===== src/rtl/vga_rx_monitor.sv =====
// Receive-side VGA timing checker: recovers line/frame timing from sampled syncs,
// measures periods and widths, signs the active region and tracks lock.
module vga_rx_monitor #(
    parameter int unsigned H_TOTAL         = 800,
    parameter int unsigned V_TOTAL         = 525,
    parameter int unsigned HS_WIDTH        = 96,
    parameter int unsigned VS_WIDTH        = 2,
    parameter int unsigned H_ACT_START     = 144,
    parameter int unsigned V_ACT_START     = 35,
    parameter int unsigned H_ACTIVE        = 640,
    parameter int unsigned V_ACTIVE        = 480,
    parameter int unsigned SYNC_ACTIVE_LOW = 1,
    parameter int unsigned STALL_CYCLES    = 1024
) (
    input  logic        clk50,
    input  logic        rst_n,
    input  logic        pix_clk_in,
    input  logic        vga_hs,
    input  logic        vga_vs,
    input  logic [2:0]  vga_r,
    input  logic [2:0]  vga_g,
    input  logic [1:0]  vga_b,
    output logic        locked,
    output logic        frame_done,
    output logic [15:0] frame_crc,
    output logic [9:0]  meas_h_total,
    output logic [9:0]  meas_v_total,
    output logic [9:0]  meas_hs_width,
    output logic [9:0]  meas_vs_width,
    output logic [7:0]  frame_count,
    output logic        timing_err,
    output logic [7:0]  err_count
);

    localparam int unsigned CW = 10;
    localparam int unsigned SW = $clog2(STALL_CYCLES + 1);

    localparam logic [CW-1:0] H_TOT    = CW'(H_TOTAL);
    localparam logic [CW-1:0] V_TOT    = CW'(V_TOTAL);
    localparam logic [CW-1:0] HS_W     = CW'(HS_WIDTH);
    localparam logic [CW-1:0] VS_W     = CW'(VS_WIDTH);
    localparam logic [CW-1:0] H_ACT_LO = CW'(H_ACT_START);
    localparam logic [CW-1:0] H_ACT_HI = CW'(H_ACT_START + H_ACTIVE);
    localparam logic [CW-1:0] V_ACT_LO = CW'(V_ACT_START);
    localparam logic [CW-1:0] V_ACT_HI = CW'(V_ACT_START + V_ACTIVE);
    localparam logic [SW-1:0] STALL_M1 = SW'(STALL_CYCLES - 1);
    localparam logic [SW-1:0] STALL_MX = SW'(STALL_CYCLES);

    typedef enum logic [1:0] {
        ST_SEARCH  = 2'd0,
        ST_MEASURE = 2'd1,
        ST_LOCKED  = 2'd2
    } state_t;

    function automatic logic [CW-1:0] sat_inc(input logic [CW-1:0] x);
        return (x == '1) ? x : x + CW'(1);
    endfunction

    state_t          state_q, state_nxt;
    logic            pclk_q;
    logic            hs_q, vs_q;
    logic [CW-1:0]   h_cnt, v_cnt, hs_w, vs_w;
    logic [15:0]     chk;
    logic [SW-1:0]   stall_cnt;
    logic            frame_bad_q, frame_bad_nxt;
    logic            skip_q, skip_nxt;
    logic            done_nxt;

    logic            pix_en, hs_a, vs_a;
    logic            hs_lead, hs_trail, vs_lead, vs_trail;
    logic [CW-1:0]   h_nxt, v_nxt, h_plus1, v_plus1;
    logic            active, chk_en, line_err, frame_err, any_err, stall_hit;

    // Pixel strobe and sync decode
    assign pix_en   = pix_clk_in & ~pclk_q;
    assign hs_a     = (SYNC_ACTIVE_LOW != 0) ? ~vga_hs : vga_hs;
    assign vs_a     = (SYNC_ACTIVE_LOW != 0) ? ~vga_vs : vga_vs;
    assign hs_lead  = pix_en &  hs_a & ~hs_q;
    assign hs_trail = pix_en & ~hs_a &  hs_q;
    assign vs_lead  = pix_en &  vs_a & ~vs_q;
    assign vs_trail = pix_en & ~vs_a &  vs_q;

    // Position of the current sample; the window test uses the value this sample takes
    assign h_plus1 = sat_inc(h_cnt);
    assign v_plus1 = sat_inc(v_cnt);
    assign h_nxt   = hs_lead ? '0 : h_plus1;
    assign v_nxt   = vs_lead ? '0 : (hs_lead ? v_plus1 : v_cnt);
    assign active  = (h_nxt >= H_ACT_LO) && (h_nxt < H_ACT_HI) &&
                     (v_nxt >= V_ACT_LO) && (v_nxt < V_ACT_HI);

    assign chk_en    = (state_q != ST_SEARCH);
    assign line_err  = chk_en & ~skip_q &
                       ((hs_lead & (h_plus1 != H_TOT)) | (hs_trail & (hs_w != HS_W)));
    assign frame_err = chk_en &
                       ((vs_lead & (v_plus1 != V_TOT)) | (vs_trail & (vs_w != VS_W)));
    assign any_err   = line_err | frame_err;
    assign stall_hit = ~pix_en & (stall_cnt >= STALL_M1);

    // State register
    always_ff @(posedge clk50 or negedge rst_n) begin
        if (!rst_n) state_q <= ST_SEARCH;
        else        state_q <= state_nxt;
    end

    // Next state, frame_done, frame_bad and first-edge skip
    always_comb begin
        state_nxt     = state_q;
        done_nxt      = 1'b0;
        frame_bad_nxt = frame_bad_q | any_err;
        skip_nxt      = skip_q;
        if (vs_lead) begin
            frame_bad_nxt = 1'b0;
            case (state_q)
                ST_SEARCH:  state_nxt = ST_MEASURE;
                ST_MEASURE: begin
                    done_nxt = 1'b1;
                    if (!frame_bad_q && !any_err) state_nxt = ST_LOCKED;
                end
                ST_LOCKED: begin
                    done_nxt = 1'b1;
                    if (any_err) state_nxt = ST_MEASURE;
                end
                default: state_nxt = ST_SEARCH;
            endcase
        end else if (any_err && state_q == ST_LOCKED) begin
            state_nxt = ST_MEASURE;
        end
        if (stall_hit) begin
            state_nxt = ST_SEARCH;
            done_nxt  = 1'b0;
        end
        if (state_nxt == ST_SEARCH)
            skip_nxt = 1'b1;
        else if (chk_en && (hs_lead || hs_trail))
            skip_nxt = 1'b0;
    end

    // Control and status outputs
    always_ff @(posedge clk50 or negedge rst_n) begin
        if (!rst_n) begin
            pclk_q      <= 1'b0;
            stall_cnt   <= '0;
            frame_bad_q <= 1'b0;
            skip_q      <= 1'b1;
            locked      <= 1'b0;
            frame_done  <= 1'b0;
            timing_err  <= 1'b0;
            frame_count <= '0;
            err_count   <= '0;
        end else begin
            pclk_q      <= pix_clk_in;
            frame_bad_q <= frame_bad_nxt;
            skip_q      <= skip_nxt;
            locked      <= (state_nxt == ST_LOCKED);
            frame_done  <= done_nxt;
            timing_err  <= any_err;
            if (pix_en)
                stall_cnt <= '0;
            else if (stall_cnt != STALL_MX)
                stall_cnt <= stall_cnt + SW'(1);
            if (done_nxt)
                frame_count <= frame_count + 8'd1;
            if (any_err && err_count != 8'hFF)
                err_count <= err_count + 8'd1;
        end
    end

    // Timing counters, measurements and signature, advanced once per pixel sample
    always_ff @(posedge clk50 or negedge rst_n) begin
        if (!rst_n) begin
            hs_q          <= 1'b0;
            vs_q          <= 1'b0;
            h_cnt         <= '0;
            v_cnt         <= '0;
            hs_w          <= '0;
            vs_w          <= '0;
            chk           <= '0;
            frame_crc     <= '0;
            meas_h_total  <= '0;
            meas_v_total  <= '0;
            meas_hs_width <= '0;
            meas_vs_width <= '0;
        end else if (pix_en) begin
            hs_q  <= hs_a;
            vs_q  <= vs_a;
            h_cnt <= h_nxt;
            v_cnt <= v_nxt;
            if (hs_a)
                hs_w <= hs_lead ? CW'(1) : sat_inc(hs_w);
            if (vs_a) begin
                if (vs_lead)
                    vs_w <= hs_lead ? CW'(1) : '0;
                else if (hs_lead)
                    vs_w <= sat_inc(vs_w);
            end
            if (hs_lead)  meas_h_total  <= h_plus1;
            if (hs_trail) meas_hs_width <= hs_w;
            if (vs_trail) meas_vs_width <= vs_w;
            if (vs_lead) begin
                meas_v_total <= v_plus1;
                frame_crc    <= chk;
                chk          <= '0;
            end else if (active) begin
                chk <= {chk[14:0], chk[15]} ^ {8'h00, vga_r, vga_g, vga_b};
            end
        end
    end

endmodule


===== config.mk =====
export PLATFORM = asap7
export DESIGN_NAME = vga_rx_monitor
export DESIGN_NICKNAME = d
export VERILOG_FILES = /design/src/rtl/vga_rx_monitor.sv
export SDC_FILE = /design/constraint.sdc
export NUM_CORES = 1
export LEC_CHECK = 0
export ABC_AREA = 0
export BUFFER_PORTS_ARGS = -buffer_cell BUFx2_ASAP7_75t_R
export CAP_MARGIN = 30
export CORE_ASPECT_RATIO = 1.1
export CORE_MARGIN = 2.5
export CORE_UTILIZATION = 40
export CORNER = BC
export DETAILED_ROUTE_END_ITERATION = 7
export GPL_ROUTABILITY_DRIVEN = 0
export PLACE_DENSITY = 0.59
export SYNTH_ARGS = -nofsm -noshare
export SYNTH_HDL_FRONTEND = slang
export SYNTH_SLANG_ARGS = --single-unit
export TNS_END_PERCENT = 20

===== constraint.sdc =====
# times in ps, capacitances in fF
create_clock -name clk50 -period 380 [get_ports clk50]
set_input_delay 95 -clock clk50 [delete_from_list [all_inputs] [get_ports clk50]]
set_output_delay 95 -clock clk50 [all_outputs]
set_load 3 [all_outputs]

===== asap7_excerpts/config.mk =====
# Some lines of asap7/config.mk
# A value set with ?= is a default, which the design's own settings replace.
export DONT_USE_CELLS          = *x1p*_ASAP7* *xp*_ASAP7*
export DONT_USE_CELLS          += SDF* ICG*
export IO_PLACER_H             ?= M4
export IO_PLACER_V             ?= M5
export PLACE_DENSITY ?= 0.60
export MIN_ROUTING_LAYER       ?= M2
export MIN_CLK_ROUTING_LAYER   ?= M4
export MAX_ROUTING_LAYER       ?= M7

===== asap7_excerpts/tech.lef =====
# Some lines of asap7/lef/asap7_tech_1x_201209.lef
LAYER M1
  TYPE ROUTING ;
  DIRECTION VERTICAL ;
  PITCH 0.036 ;
  WIDTH 0.018 ;
END M1
LAYER M2
  TYPE ROUTING ;
  DIRECTION HORIZONTAL ;
  WIDTH 0.018 ;
  PITCH 0.045 0.036 ;
END M2
LAYER M3
  TYPE ROUTING ;
  DIRECTION VERTICAL ;
  PITCH 0.036 ;
  WIDTH 0.018 ;
END M3
LAYER M4
  TYPE ROUTING ;
  DIRECTION HORIZONTAL ;
  PITCH 0.048 ;
  WIDTH 0.024 ;
END M4
LAYER M5
  TYPE ROUTING ;
  DIRECTION VERTICAL ;
  PITCH 0.048 ;
  WIDTH 0.024 ;
END M5
LAYER M6
  TYPE ROUTING ;
  DIRECTION HORIZONTAL ;
  PITCH 0.064 ;
  WIDTH 0.032 ;
END M6
LAYER M7
  TYPE ROUTING ;
  DIRECTION VERTICAL ;
  PITCH 0.064 ;
  WIDTH 0.032 ;
  TYPE ROUTING ;
  DIRECTION VERTICAL ;
END M7
# Some lines of asap7/lef/asap7sc7p5t_28_R_1x_220121a.lef
SITE asap7sc7p5t
  CLASS CORE ;
  SIZE 0.054 BY 0.270 ;
END asap7sc7p5t

===== asap7_excerpts/setRC.tcl =====
# Some lines of asap7/setRC.tcl
# kohm/um and fF/um, for estimates until the routed wires are extracted.
set_layer_rc -layer M2 -resistance 4.62311E-02 -capacitance 1.84542E-01
set_layer_rc -layer M3 -resistance 3.63251E-02 -capacitance 1.53955E-01
set_layer_rc -layer M4 -resistance 2.03083E-02 -capacitance 1.89434E-01
set_layer_rc -layer M5 -resistance 1.93005E-02 -capacitance 1.71593E-01
set_layer_rc -layer M6 -resistance 1.18619E-02 -capacitance 1.76146E-01
set_layer_rc -layer M7 -resistance 1.25311E-02 -capacitance 1.47030E-01
set_wire_rc -signal -resistance 3.23151E-02 -capacitance 1.73323E-01
set_wire_rc -clock -resistance 5.13971E-02 -capacitance 1.44549E-01

===== asap7_excerpts/cells.lib =====
/* Excerpt of the cell library that the flow read, with its values unchanged. It holds, for a
   selection of cell families, the type with the most instances after synthesis of the first run. It
   also covers part of the worst setup path after synthesis of the first run. Delay tables are given
   for some arcs of that path, cut to the rows and columns near its slews and loads. Of an arc's
   conditions, only those that set its delay on the path are kept. All files have the units and
   conditions of the first. Everything else is left out. */
/* asap7/lib/NLDM/asap7sc7p5t_INVBUF_RVT_FF_nldm_220122.lib.gz */
library (asap7sc7p5t_INVBUF_RVT_FF_nldm_211120) {
  delay_model : table_lookup;
  capacitive_load_unit (1,ff);
  leakage_power_unit : "1pW";
  time_unit : "1ps";
  voltage_unit : "1V";
  nom_temperature : 0;
  nom_voltage : 0.77;
  operating_conditions (PVT_0P77V_0C) {
    process : 1;
    temperature : 0;
    voltage : 0.77;
  }
  lu_table_template (delay_template_7x7_x1) {
    variable_1 : input_net_transition;
    variable_2 : total_output_net_capacitance;
  }
  cell (BUFx3_ASAP7_75t_R) {
    area : 0.08748;
    pin (Y) {
      direction : output;
      function : "A";
      timing () {
        related_pin : "A";
        timing_sense : positive_unate;
        timing_type : combinational;
        cell_fall (delay_template_7x7_x1) {
          index_1 ("5, 10");
          index_2 ("1.44, 2.88");
          values ( \
            "12.1753, 13.7857", \
            "13.7892, 15.4008" \
          );
        }
      }
    }
    pin (A) {
      direction : input;
      capacitance : 0.693513;
    }
  }
  cell (BUFx6f_ASAP7_75t_R) {
    area : 0.1458;
    pin (Y) {
      direction : output;
      function : "A";
      timing () {
        related_pin : "A";
        timing_sense : positive_unate;
        timing_type : combinational;
        cell_fall (delay_template_7x7_x1) {
          index_1 ("5, 10, 20");
          index_2 ("5.76, 11.52, 23.04");
          values ( \
            "13.293, 16.0337, 20.8956", \
            "14.9841, 17.745, 22.5971", \
            "18.0847, 20.795, 25.6444" \
          );
        }
      }
    }
    pin (A) {
      direction : input;
      capacitance : 1.33316;
    }
  }
  cell (INVx1_ASAP7_75t_R) {
    area : 0.04374;
    leakage_power () {
      value : 32.6162;
    }
    pin (Y) {
      direction : output;
      function : "!A";
    }
    pin (A) {
      direction : input;
      capacitance : 0.683716;
    }
  }
}
/* asap7/lib/NLDM/asap7sc7p5t_OA_RVT_FF_nldm_211120.lib.gz */
library (asap7sc7p5t_OA_RVT_FF_nldm_211120) {
  lu_table_template (delay_template_7x7_x1) {
    variable_1 : input_net_transition;
    variable_2 : total_output_net_capacitance;
  }
  cell (OA211x2_ASAP7_75t_R) {
    area : 0.11664;
    pin (Y) {
      direction : output;
      function : "(A1 * B * C) + (A2 * B * C)";
      timing () {
        related_pin : "A1";
        timing_sense : positive_unate;
        timing_type : combinational;
        cell_fall (delay_template_7x7_x1) {
          index_1 ("5, 10, 20");
          index_2 ("1.44, 2.88");
          values ( \
            "22.3442, 25.1284", \
            "23.382, 26.1797", \
            "25.5373, 28.3181" \
          );
        }
      }
    }
    pin (A1) {
      direction : input;
      capacitance : 0.541166;
    }
    pin (A2) {
      direction : input;
      capacitance : 0.570419;
    }
    pin (B) {
      direction : input;
      capacitance : 0.437017;
    }
    pin (C) {
      direction : input;
      capacitance : 0.447261;
    }
  }
  cell (OA21x2_ASAP7_75t_R) {
    area : 0.10206;
    leakage_power () {
      value : 118.393;
    }
    pin (Y) {
      direction : output;
      function : "(A1 * B) + (A2 * B)";
    }
    pin (A1) {
      direction : input;
      capacitance : 0.618357;
    }
    pin (A2) {
      direction : input;
      capacitance : 0.64849;
    }
    pin (B) {
      direction : input;
      capacitance : 0.636321;
    }
  }
  cell (OAI22x1_ASAP7_75t_R) {
    area : 0.1458;
    pin (Y) {
      direction : output;
      function : "(!A1 * !A2) + (!B1 * !B2)";
      timing () {
        related_pin : "B1";
        timing_sense : negative_unate;
        timing_type : combinational;
        when : "(A1 * A2 * !B2)";
        cell_rise (delay_template_7x7_x1) {
          index_1 ("5, 10");
          index_2 ("0.72, 1.44");
          values ( \
            "9.0792, 10.9483", \
            "10.254, 12.1332" \
          );
        }
      }
    }
    pin (A1) {
      direction : input;
      capacitance : 1.19764;
    }
    pin (A2) {
      direction : input;
      capacitance : 1.33519;
    }
    pin (B1) {
      direction : input;
      capacitance : 1.10439;
    }
    pin (B2) {
      direction : input;
      capacitance : 1.24926;
    }
  }
}
/* asap7/lib/NLDM/asap7sc7p5t_SIMPLE_RVT_FF_nldm_211120.lib.gz */
library (asap7sc7p5t_SIMPLE_RVT_FF_nldm_250407) {
  lu_table_template (delay_template_7x7) {
    variable_1 : input_net_transition;
    variable_2 : total_output_net_capacitance;
  }
  cell (AND3x1_ASAP7_75t_R) {
    area : 0.08748;
    pin (Y) {
      direction : output;
      function : "(A * B * C)";
      timing () {
        related_pin : "C";
        timing_sense : positive_unate;
        timing_type : combinational;
        cell_rise (delay_template_7x7) {
          index_1 ("20, 40");
          index_2 ("2.88, 5.76, 11.52");
          values ( \
            "26.0782, 34.0846, 49.3432", \
            "27.9541, 36.0842, 51.4143" \
          );
        }
      }
    }
    pin (A) {
      direction : input;
      capacitance : 0.653322;
    }
    pin (B) {
      direction : input;
      capacitance : 0.612447;
    }
    pin (C) {
      direction : input;
      capacitance : 0.645417;
    }
  }
  cell (NAND2x1_ASAP7_75t_R) {
    area : 0.08748;
    pin (Y) {
      direction : output;
      function : "(!A) + (!B)";
      timing () {
        related_pin : "A";
        timing_sense : negative_unate;
        timing_type : combinational;
        cell_fall (delay_template_7x7) {
          index_1 ("10, 20, 40, 80");
          index_2 ("2.88, 5.76");
          values ( \
            "11.166, 17.006", \
            "12.9468, 19.0134", \
            "15.4823, 22.4075", \
            "18.6856, 27.2252" \
          );
        }
      }
    }
    pin (A) {
      direction : input;
      capacitance : 1.07898;
    }
    pin (B) {
      direction : input;
      capacitance : 1.08055;
    }
  }
  cell (OR3x1_ASAP7_75t_R) {
    area : 0.08748;
    pin (Y) {
      direction : output;
      function : "(A) + (B) + (C)";
      timing () {
        related_pin : "C";
        timing_sense : positive_unate;
        timing_type : combinational;
        cell_fall (delay_template_7x7) {
          index_1 ("5, 10, 20");
          index_2 ("0.72, 1.44");
          values ( \
            "19.7481, 22.3152", \
            "20.6325, 23.1986", \
            "22.3352, 24.8895" \
          );
        }
      }
    }
    pin (A) {
      direction : input;
      capacitance : 0.653695;
    }
    pin (B) {
      direction : input;
      capacitance : 0.613187;
    }
    pin (C) {
      direction : input;
      capacitance : 0.646268;
    }
  }
}
/* asap7/lib/NLDM/asap7sc7p5t_SEQ_RVT_FF_nldm_220123.lib */
library (asap7sc7p5t_SEQ_RVT_FF_nldm_220123) {
  cell (DFFASRHQNx1_ASAP7_75t_R) {
    area : 0.37908;
    leakage_power () {
      value : 190.671;
    }
    pin (QN) {
      direction : output;
      function : "IQN";
    }
    pin (CLK) {
      direction : input;
      capacitance : 0.503152;
    }
    pin (D) {
      direction : input;
      capacitance : 0.623429;
    }
    pin (RESETN) {
      direction : input;
      capacitance : 0.802909;
    }
    pin (SETN) {
      direction : input;
      capacitance : 1.16446;
    }
    ff (IQN,IQNN) {
      clear : "!SETN";
      clocked_on : "CLK";
      next_state : "!D";
      preset : "!RESETN";
    }
  }
}

Use of the excerpt's cells after synthesis of the first run
{"cell_type": "DFFASRHQNx1", "count": 149, "area_um2": 56.483}
{"cell_type": "INVx1", "count": 103, "area_um2": 4.505}
{"cell_type": "OA21x2", "count": 66, "area_um2": 6.736}
{"cell_type": "NAND2x1", "count": 58, "area_um2": 5.074}
{"cell_type": "OR3x1", "count": 38, "area_um2": 3.324}
{"cell_type": "AND3x1", "count": 28, "area_um2": 2.449}
{"cell_type": "OAI22x1", "count": 19, "area_um2": 2.770}
{"cell_type": "OA211x2", "count": 14, "area_um2": 1.633}
{"cell_type": "BUFx6f", "count": 4, "area_um2": 0.583}
{"cell_type": "BUFx3", "count": 3, "area_um2": 0.262}
{"cell_type": "types not in the excerpt (30)", "count": 257, "area_um2": 28.125}
{"cell_type": "all cells", "count": 739, "area_um2": 111.945}

Slew, load and delay along the worst setup path after synthesis of the first run
Ideal clock, no wire load.
{"block": "synth_launch", "kind": "input -> register", "port_arrival_ps": 95.0}
{"cell_type": "AND2x2", "arc": "A to Y", "edges": "rise to rise", "input_transition_ps": 0.0, "fanout": 8, "output_load_fF": 6.37, "arc_delay_ps": 21.4, "t_out_ps": 116.4}
{"cell_type": "AND3x1", "arc": "C to Y", "edges": "rise to rise", "input_transition_ps": 22.8, "fanout": 5, "output_load_fF": 3.94, "arc_delay_ps": 29.3, "t_out_ps": 145.7}
{"cell_type": "NAND2x1", "arc": "A to Y", "edges": "rise to fall", "input_transition_ps": 27.6, "fanout": 5, "output_load_fF": 2.93, "arc_delay_ps": 14.0, "t_out_ps": 159.7}
{"cell_type": "OA211x2", "arc": "A2 to Y", "edges": "fall to fall", "input_transition_ps": 18.3, "fanout": 1, "output_load_fF": 0.69, "arc_delay_ps": 24.7, "t_out_ps": 184.3}
{"cell_type": "BUFx3", "arc": "A to Y", "edges": "fall to fall", "input_transition_ps": 9.4, "fanout": 3, "output_load_fF": 2.62, "arc_delay_ps": 14.9, "t_out_ps": 199.2}
{"cell_type": "OR3x1", "arc": "C to Y", "edges": "fall to fall", "input_transition_ps": 7.8, "fanout": 1, "output_load_fF": 0.54, "arc_delay_ps": 19.6, "t_out_ps": 218.9}
{"cell_type": "OA211x2", "arc": "A1 to Y", "edges": "fall to fall", "input_transition_ps": 7.7, "fanout": 2, "output_load_fF": 2.87, "arc_delay_ps": 25.7, "t_out_ps": 244.5}
{"cell_type": "OR3x1", "arc": "C to Y", "edges": "fall to fall", "input_transition_ps": 14.9, "fanout": 1, "output_load_fF": 1.33, "arc_delay_ps": 23.6, "t_out_ps": 268.1}
{"cell_type": "BUFx6f", "arc": "A to Y", "edges": "fall to fall", "input_transition_ps": 11.6, "fanout": 7, "output_load_fF": 10.60, "arc_delay_ps": 17.8, "t_out_ps": 285.9}
{"cell_type": "BUFx12f", "arc": "A to Y", "edges": "fall to fall", "input_transition_ps": 12.5, "fanout": 10, "output_load_fF": 11.50, "arc_delay_ps": 16.3, "t_out_ps": 302.3}
{"cell_type": "OAI22x1", "arc": "B1 to Y", "edges": "fall to rise", "input_transition_ps": 9.4, "fanout": 1, "output_load_fF": 0.62, "arc_delay_ps": 9.9, "t_out_ps": 312.2}
{"block": "synth_path_end", "arrival_ps": 312.2, "required_ps": 364.3, "path_slack_ps": 52.2}

==> results of run 1 <==
## stage by stage
| stage | utilization, % | instances | cell area (sq um) | setup WS (ps) | hold WS, ps |
|---|---|---|---|---|---|
| floorplan | - | 887 | 118 | 52.2 | 38.0 |
| global placement | 45.9 | 1072 | 126 | 25.1 | 39.5 |
| detailed placement | 45.9 | 1072 | 126 | 22.5 | 39.6 |
| CTS | 47.7 | 1101 | 131 | 40.5 | 32.1 |
| global route | 47.8 | 1102 | 131 | 27.6 | 26.6 |
| finish | 47.8 | 1102 | 131 | 39.3 | 29.5 |
## worst max-delay path: stages, from the launching register on
cell and delay (ps):
DFFASRHQNx1 63, OR5x1 48, OR4x1 33, NAND2x1 20, OA211x2 24, AOI221x1 18, OA211x2 37, OR3x1 36
BUFx6f 26, OAI22x1 12
## cell families (layout without fill, tap and decap cells)
| group | after synthesis | count (layout) |
|---|---|---|
| other | 1 | 149 |
| and+or+nand+nor | 221 | 221 |
| AOI/OAI and AO/OA | 187 | 187 |
| DFF | 149 | 149 |
| xor gates and xnor gates | 33 | 33 |
| buffers and inverters | 148 | 235 |
## registers in the layout, summed over array words and instances (netlist names), 2 cells and up
| register | flops |
|---|---|
| frame_count | 8 |
| vs_w | 10 |
| err_count | 8 |
| v_cnt | 10 |
| frame_crc | 16 |
| meas_h_total | 10 |
| meas_hs_width | 10 |
| meas_vs_width | 10 |
| meas_v_total | 10 |
| chk | 16 |
| stall_cnt | 11 |
| hs_w | 10 |
| h_cnt | 10 |
| state_q | 2 |
## power groups by stage
stage / clock network [mW] / logic (mW) / registers, mW
after floorplan: 0 / 0.692 / 1.00
after global placement: 0 / 0.858 / 1.04
after detailed placement: 0 / 0.863 / 1.04
after CTS: 0.565 / 0.866 / 1.03
after global routing: 0.585 / 0.901 / 1.04
final: 0.556 / 0.851 / 1.03
## cells in the mapped netlist (15+ instances only)
library cell | instances | share of area (%)
AND2x2 | 24 | 1.9
AND3x1 | 28 | 2.2
AO21x1 | 32 | 2.5
AOI21x1 | 15 | 1.6
BUFx2 | 31 | 2.0
DFFASRHQNx1 | 149 | 50
INVx1 | 103 | 4.0
NAND2x1 | 58 | 4.5
OA21x2 | 66 | 6.0
OAI21x1 | 31 | 3.2
OAI22x1 | 19 | 2.5
OR2x2 | 17 | 1.3
OR3x1 | 38 | 3.0
XNOR2x2 | 17 | 2.4
XOR2x2 | 16 | 2.3
## worst paths after layout
check                                      from         endpoint  slack [ps]  depth (start not counted)
worst max-delay path                   h_cnt[0]           chk[5]          39                          9
worst min-delay path                      rst_n   frame_count[7]          29                          1
worst max register to register         h_cnt[0]           chk[5]          39                          9
worst min register to register  meas_h_total[9]  meas_h_total[9]          39                          1
max in group asynchronous                 rst_n  meas_h_total[6]         254                          3
min in group clk50                   pix_clk_in           pclk_q          34                          1
## routing by layer
metal	track usage, %	part of all wire [%]	routed length (um)	up-vias
M1	-	-	-	2754
M2	12.8	41	876	4077
M3	10.7	48	1040	260
M4	2.24	7.7	167	59
M5	1.64	3.1	67	0
M6	0	0	0	0
M7	0	0	0	-
## final cells by class
cell class	instances	area, sq um	area share [%]
Sequential cell	149	56.5	43.1
Multi-Input combinational cell	441	46.8	35.7
Timing Repair Buffer	103	8.11	6.18
Tie cell	149	6.52	4.97
Inverter	103	4.51	3.44
Clock buffer	22	4.36	3.33
Tap cell	128	3.73	2.85
Clock inverter	7	0.554	0.423
==> key figures, run 1 <==
Power
  – Total power: between 2 and 2.5 mW
  – Pwr dens: approximately 19000 mW/mm^2
  – Clock power frac: 22.8%
  – Switching share of power: approximately a third
  – Leakage: about 64 nW
  – Switch Pwr: 0.845 mW
  – VDD IR max: 5550 uV
  – Seq pwr share: 42.2%
  – Internal: 1.59 mW
  – Share of power burned in combinational logic: 35.0%

Floorplan
  – Die height: 22.5 um
  – Die ar.: approximately 470 sq um
  – Core region area: 274 sq um
  – Initial core utilization: around two fifths
  – Rows: 64
  – I/O pins: 88
  – Die Wd: about 21 um

Clock tree
  – TritonCTS clock tree: done
  – Clock slew at the register clock pins of the worst setup and hold paths: 14 ps
  – Post-CTS setup buffers: 0
  – Worst skew pair latency: 63 ps
  – Post-CTS Hold Fix Bufs: 0
  – H-tree levels: 4
  – Clock sink count: 149
  – Root buf cell: BUFx4
  – Clock tree buffer depth: 2
  – Inserted Clock Buffers: 17
  – Count of cells resized by post-cts repair: 0

Synthesis
  – Primary FF master, synth: DFFASRHQNx1
  – Synth unique cells: 40
  – Seq/Total Area, Yosys: 50.5%
  – Simple-gate share of the synthesized area: 18.4%
  – Main combinational cell family by area after synthesis: compound AO/OA/AOI/OAI gates
  – Xor and xnor fraction of the mapped netlist area: 4.73%
  – Asr flop ratio synth: 100%
  – Synth Cell Area: 112 sq um
  – Mean Syn Cell Area: 0.151 sq um
  – Compound-Gate Fraction of Synth Area: 18.7%
  – Yosys Warn Count: 1
  – Synthesized-area fraction occupied by adder cells: 0%
  – Gate Count Post-Synth: ~740
  – Yosys reg bits: approximately 150

Cells and area
  – Commonest non-fill, non-tap cells in the layout: 149 x DFFASRHQNx1, 149 x TIEHIx1, 103 x INVx1
  – Area grow syn2layout: 17.1%
  – Layout cell share with drive strength beyond 1: 30.9%
  – Layout Nets: between 900 and 1000
  – Layout filler cell count: ~1500
  – Ant diodes: 0

Routing
  – DR vias: 7150
  – Routed Antenna Nets: 0
  – Iteration-0 DRC Markers: 171
  – DRT Pass-1 Iters: 4
  – WL final: 2160 um
  – DRC violations left: 0
  – Post-DR vias/cell: 6.49
  – Routed len/inst: 1.96 um

STA
  – Final setup viols: 0
  – Hold Vio Cnt, Final: 0
  – Clock Skew: 4.35 ps
  – Min Tclk post-route: 341 ps
  – Period utilisation layout: 89.7%
  – RSZ-0062 raised after global routing: no
  – Fin Setup TNS: 0 ps
  – Fin. max-slew vios: 0
  – Rel. slew slack: between 50% and 60%
  – Worst slew pin tran: 135 ps
  – FMAX: 2.94 GHz

Placement
  – Port buffer count: 87
  – HPWL after DPL: about 1600 um

Flow run
  – Max cap viols: 0

Setup path
  – Worst endpoint required time: 425 ps
  – Worst-path maximum fanout: 12
  – Worst setup EP type: flop
  – Crit Path Category: flop to flop
  – Critical Path Source Type: flop
  – WP data arrival: 386 ps

Global route
  – Largest net degree at the start of global routing: 61
  – First-pass GRT wire length: around 3400 um
  – Vias in the first global route: 6608
  – GRT overflow: 0
  – GRT Util Overall: 5.59%

Run status
  – Status: complete, no violations

Min path
  – Worst Hold Class: input pin to async pin
No activity file was read; power rests on OpenSTA's default activity.
==> run 2, diff against run 1 <==
--- a/config.mk
+++ b/config.mk
@@ -10,11 +10,11 @@
 export CAP_MARGIN = 30
 export CORE_ASPECT_RATIO = 1.1
 export CORE_MARGIN = 2.5
-export CORE_UTILIZATION = 40
+export CORE_UTILIZATION = 30
 export CORNER = BC
 export DETAILED_ROUTE_END_ITERATION = 7
 export GPL_ROUTABILITY_DRIVEN = 0
-export PLACE_DENSITY = 0.59
+export PLACE_DENSITY = 0.47
 export SYNTH_ARGS = -nofsm -noshare
 export SYNTH_HDL_FRONTEND = slang
 export SYNTH_SLANG_ARGS = --single-unit
==> run 2 against run 1 <==
Cell count increased by 1.9%. Largest power group unchanged. Setup slack improved by 1.3 ps. Critical path type unchanged. Total power increased by 2.9%. Cell area increased by 0.71%.
==> key figures, run 2 (same netlist as run 1, synthesis figures left out) <==
Run status
  – Status: complete, no violations (unchanged)

Setup path
  – Worst endpoint required time: 426 ps (was 425 ps)
  – Worst setup EP type: flop (unchanged)
  – CP Cell Sequence: OR5x1, OR4x1, NAND2x1, OA211x2, AOI221x1, OA211x2, OR3x1, BUFx3, OAI22x1 (was OR5x1, OR4x1, NAND2x1, OA211x2, AOI221x1, OA211x2, OR3x1, BUFx6f, OAI22x1)
  – Max incr delay on CP: 64 ps (was 63 ps)
  – Crit path from: h_cnt[0] (unchanged)
  – Worst path most repeated cell: OA211x2 (unchanged)
  – Worst-path maximum fanout: 16 (was 12)
  – Crit Path Category: flop to flop (unchanged)
  – Critical Path Source Type: flop (unchanged)
  – Slowest library cell on the worst path: DFFASRHQNx1 (unchanged)
  – WP data arrival: 386 ps (about the same)
  – RR Startpoint: h_cnt[0] (unchanged)

Global route
  – GRT overflow: 0 (unchanged)
  – GRT Util Overall: 4.83% (was 5.59%)
  – Largest net degree at the start of global routing: 49 (was 61)
  – First-pass GRT wire length: 3670 um (was 3430 um)
  – Vias in the first global route: 6562 (was 6608)

Floorplan
  – Initial core utilization: 30.5% (was 40.8%)
  – Core region area: 367 sq um (was 274 sq um)
  – I/O pins: 88 (unchanged)
  – Die Wd: 23.4 um (was 21.0 um)
  – Die height: 25.3 um (was 22.5 um)
  – Die ar.: 592 sq um (was 472 sq um)
  – Rows: 74 (was 64)

Placement
  – Port buffer count: 87 (unchanged)
  – HPWL after DPL: 1750 um (was 1610 um)

Cells and area
  – Commonest non-fill, non-tap cells in the layout: 149 x DFFASRHQNx1, 149 x TIEHIx1, 103 x INVx1 (unchanged)
  – Layout filler cell count: 1872 (was 1469)
  – Area grow syn2layout: 17.9% (was 17.1%)
  – Largest regs: chk x16, frame_crc x16, stall_cnt x11 (unchanged)
  – Layout Nets: 976 (was 977)
  – Util after Layout: 36.0% (was 47.8%)
  – Layout cell share with drive strength beyond 1: 31.0% (was 30.9%)
  – Ant diodes: 0 (unchanged)

Clock tree
  – Clock sink count: 149 (unchanged)
  – Post-CTS Hold Fix Bufs: 0 (unchanged)
  – Worst skew pair latency: 65 ps (was 63 ps)
  – Root buf cell: BUFx4 (unchanged)
  – Clock slew at the register clock pins of the worst setup and hold paths: 12 ps (was 14 ps)
  – TritonCTS clock tree: done (unchanged)
  – H-tree levels: 4 (unchanged)
  – Inserted Clock Buffers: 17 (unchanged)
  – Count of cells resized by post-cts repair: 0 (unchanged)
  – Clock tree buffer depth: 2 (unchanged)
  – Post-CTS setup buffers: 0 (unchanged)

Routing
  – Iteration-0 DRC Markers: 197 (was 171)
  – DR vias: 7240 (was 7150)
  – Post-DR vias/cell: 6.45 (was 6.49)
  – Routed len/inst: 2.09 um (was 1.96 um)
  – DRT Pass-1 Iters: 4 (unchanged)
  – Routed Antenna Nets: 0 (unchanged)
  – WL final: 2350 um (was 2160 um)
  – DRC violations left: 0 (unchanged)

STA
  – Clock Skew: 4.76 ps (was 4.35 ps)
  – Final setup viols: 0 (unchanged)
  – Hold Vio Cnt, Final: 0 (unchanged)
  – FMAX: 2.95 GHz (was 2.94 GHz)
  – Period utilisation layout: 89.3% (was 89.7%)
  – Fin Setup TNS: 0 ps (unchanged)
  – Rel. slew slack: 57.9% (about the same)
  – Worst slew pin tran: 135 ps (about the same)
  – Min Tclk post-route: 339 ps (was 341 ps)
  – Fin. max-slew vios: 0 (unchanged)
  – RSZ-0062 raised after global routing: no (unchanged)

Min path
  – Hold Startpoint: pix_clk_in
  – Worst Hold Class: input pin to flop (was input pin to async pin)

Flow run
  – Max cap viols: 0 (unchanged)

Power
  – Pwr dens: 19000 mW/mm^2 (was 18600 mW/mm^2)
  – VDD IR max: 4040 uV (was 5550 uV)
  – Leakage: 64.3 nW (was 64.0 nW)
run 2: layout make-up:
class	instances	area, sq um	share of cell area, %
Sequential cell	149	56.5	42.8
Multi-Input combinational cell	441	46.8	35.5
Timing Repair Buffer	102	7.73	5.85
Tie cell	149	6.52	4.94
Clock buffer	27	5.32	4.03
Inverter	103	4.51	3.41
Tap cell	148	4.32	3.27
Clock inverter	4	0.321	0.243
run 2: worst paths after layout:
path                                    end  slack, ps  depth (start not counted)
max                                 chk[13]         41                          9
min                                  pclk_q         34                          1
max reg2reg                         chk[13]         41                          9
min reg2reg                 meas_v_total[7]         40                          1
max in group asynchronous  meas_hs_width[8]        244                          2
min in group asynchronous    frame_count[1]         45                          1
run 2: report_power, final:
group	leakage, nW	internal, mW	switching, mW
Clock	5.27	0.396	0.230
Combinational	42.0	0.435	0.417
Sequential	17.0	0.825	0.203
run 2: layer usage:
layer  vias to the layer above  global-route usage [%]  wire length (um)
M1                        2754                       -                 -
M2                        4202                    11.0              1010
M3                         227                    9.35              1130
M4                          57                    1.69               143
M5                           0                    1.57                72
M6                           0                       0                 0
M7                           -                       0                 0
run 2: per-stage QoR:
stage                     power [mW]  cell area [sq um]  std cells  hold slack (ps)  setup WS [ps]
after floorplan                 1.69                118        887             38.0           52.2
after global placement          1.91                126       1092             39.4           23.2
after global routing            2.61                132       1123             28.1           30.3
after detailed placement        1.91                126       1092             39.8           21.2
after CTS                       2.54                132       1123             29.6           43.8
final                           2.51                132       1123             33.9           40.6
run 2: worst max-delay path, delay by kind of cell (launching register included):
family,cells,cell delay (ps)
AO/OA/AOI/OAI,4,98
buffers and inverters,1,27
flip-flops,1,64
AND/OR/NAND/NOR,4,123
==> run 3, diff against run 2 <==
==> constraint.sdc (replaced) <==
# times in ps, capacitances in fF
create_clock -name clk50 -period 350 [get_ports clk50]
set_input_delay 87.5 -clock clk50 [delete_from_list [all_inputs] [get_ports clk50]]
set_output_delay 87.5 -clock clk50 [all_outputs]
set_load 3 [all_outputs]
==> run 3 against run 2 <==
Non-clock buffer count is 6 higher. Cell area is 0.29% higher. Sequential share of layout area is 0.12 points lower. Largest power group unchanged.
==> key figures, run 3 (same netlist as run 1, synthesis figures left out) <==
Setup path
  – Worst setup EP type: flop (unchanged)
  – Worst-path maximum fanout: 16 (unchanged)
  – Critical Path Source Type: flop (unchanged)
  – Worst endpoint required time: 396 ps (was 426 ps)
  – R2r setup slk: 25 ps (was 41 ps)
  – WP data arrival: 372 ps (was 386 ps)
  – Crit Path Category: flop to flop (unchanged)

Global route
  – GRT Util Overall: 4.88% (was 4.83%)
  – Largest net degree at the start of global routing: 46 (was 49)
  – First-pass GRT wire length: 3700 um (was 3670 um)
  – GRT overflow: 0 (unchanged)
  – Vias in the first global route: 6583 (was 6562)

Routing
  – Post-DR vias/cell: 6.43 (was 6.45)
  – WL final: 2370 um (was 2350 um)
  – DRT Pass-1 Iters: 2 (was 4)
  – WL M2: 993 um (was 1010 um)
  – DR vias: 7268 (was 7240)
  – M3 Wirelength: 1140 um (was 1130 um)
  – DRC violations left: 0 (unchanged)
  – Routed Antenna Nets: 0 (unchanged)
  – M4 WL: 166 um (was 143 um)
  – Routed len/inst: 2.10 um (was 2.09 um)
  – Iteration-0 DRC Markers: 162 (was 197)

Clock tree
  – Clock tree buffer depth: 2 (unchanged)
  – TritonCTS clock tree: done (unchanged)
  – Worst skew pair latency: 64 ps (was 65 ps)
  – Root buf cell: BUFx4 (unchanged)
  – Count of cells resized by post-cts repair: 0 (unchanged)
  – Post-CTS setup buffers: 0 (unchanged)
  – H-tree levels: 4 (unchanged)
  – Clock slew at the register clock pins of the worst setup and hold paths: 13 ps (was 12 ps)
  – Inserted Clock Buffers: 17 (unchanged)
  – Clock sink count: 149 (unchanged)
  – Post-CTS Hold Fix Bufs: 0 (unchanged)

Power
  – VDD IR max: 4220 uV (was 4040 uV)
  – Pwr dens: 20200 mW/mm^2 (was 19000 mW/mm^2)
  – Leakage: 64.5 nW (was 64.3 nW)
  – Total power: 2.67 mW (was 2.51 mW)

Floorplan
  – I/O pins: 88 (unchanged)
  – Die height: 25.3 um (unchanged)
  – Die ar.: 592 sq um (unchanged)
  – Die Wd: 23.4 um (unchanged)
  – Core region area: 367 sq um (unchanged)
  – Rows: 74 (unchanged)
  – Initial core utilization: 30.5% (unchanged)

STA
  – Rel. slew slack: 53.0% (was 57.9%)
  – Final setup viols: 0 (unchanged)
  – Period utilisation layout: 93.0% (was 89.3%)
  – FMAX: 3.07 GHz (was 2.95 GHz)
  – Hold Vio Cnt, Final: 0 (unchanged)
  – Worst slew pin tran: 151 ps (was 135 ps)
  – Fin Setup TNS: 0 ps (unchanged)
  – Clock Skew: 4.32 ps (was 4.76 ps)
  – Min Tclk post-route: 325 ps (was 339 ps)
  – RSZ-0062 raised after global routing: no (unchanged)
  – Fin. max-slew vios: 0 (unchanged)

Cells and area
  – Layout cell share with drive strength beyond 1: 31.5% (was 31.0%)
  – Largest regs: chk x16, frame_crc x16, stall_cnt x11 (unchanged)
  – Layout filler cell count: 1804 (was 1872)
  – Layout Nets: 982 (was 976)
  – Area grow syn2layout: 18.3% (was 17.9%)
  – Ant diodes: 0 (unchanged)
  – Commonest non-fill, non-tap cells in the layout: 149 x DFFASRHQNx1, 149 x TIEHIx1, 103 x INVx1 (unchanged)
  – Util after Layout: 36.1% (was 36.0%)

Flow run
  – Max cap viols: 0 (unchanged)

Min path
  – Worst Hold Class: input pin to flop (unchanged)

Run status
  – Status: complete, no violations (unchanged)

Placement
  – HPWL after DPL: 1760 um (was 1750 um)
  – Port buffer count: 87 (unchanged)
-- run 3: cell types whose count changed in the layout (fill, tap and decap cells not counted) --
cell          before  now
CKINVDCx5p33       0    1
BUFx2             88   86
BUFx3             15   18
BUFx6f             1    4
INVx5              1    5
BUFx12             7    2
INVx4              0    3
-- run 3: worst max-delay path: stages, from the launching register on --
cell         delay [ps]
DFFASRHQNx1          58
OR5x1                52
OR3x2                38
OR3x4                35
AO21x1               17
INVx1                 9
AND5x1               34
NOR2x2               36
OAI22x1              23
-- run 3: path summary, 6_finish.rpt --
kind	start	to	cells past startpoint
max	v_cnt[4]	chk[1]	8
min	pix_clk_in	pclk_q	1
max reg2reg	v_cnt[4]	chk[1]	8
min reg2reg	meas_h_total[9]	meas_h_total[9]	1
max in group asynchronous	rst_n	meas_hs_width[9]	2
min in group asynchronous	rst_n	frame_count[7]	1
-- run 3: power breakdown --
part           internal (mW)  switching (mW)
Clock                  0.343           0.284
Sequential             0.895           0.214
Combinational          0.476           0.459
-- run 3: layout make-up --
cell class	instances	area, sq um	area share, %
Clock buffer	20	4.01	3.03
Inverter	103	4.51	3.40
Timing Repair Buffer	108	8.43	6.36
Tie cell	149	6.52	4.92
Tap cell	148	4.32	3.26
Multi-Input combinational cell	441	46.8	35.4
Clock inverter	12	1.31	0.991
Sequential cell	149	56.5	42.7
-- run 3: layer usage --
| metal | track usage, % | vias to the layer above | part of all wire, % |
|---|---|---|---|
| M7 | 0 | - | 0 |
| M6 | 0 | 0 | 0 |
| M5 | 1.53 | 0 | 2.9 |
| M4 | 1.99 | 59 | 7.0 |
| M3 | 9.42 | 244 | 48 |
| M2 | 10.9 | 4198 | 42 |
| M1 | - | 2767 | - |
-- run 3: stage by stage --
stage	setup slack [ps]	hold WS, ps	cells	instance area, sq um
2_1_floorplan	29.7	38.0	887	118
4_1_cts	28.0	21.7	1130	132
3_3_place_gp	12.3	39.8	1098	127
3_5_place_dp	11.2	39.6	1098	127
6_report	24.6	25.9	1130	132
5_1_grt	17.4	20.7	1130	132
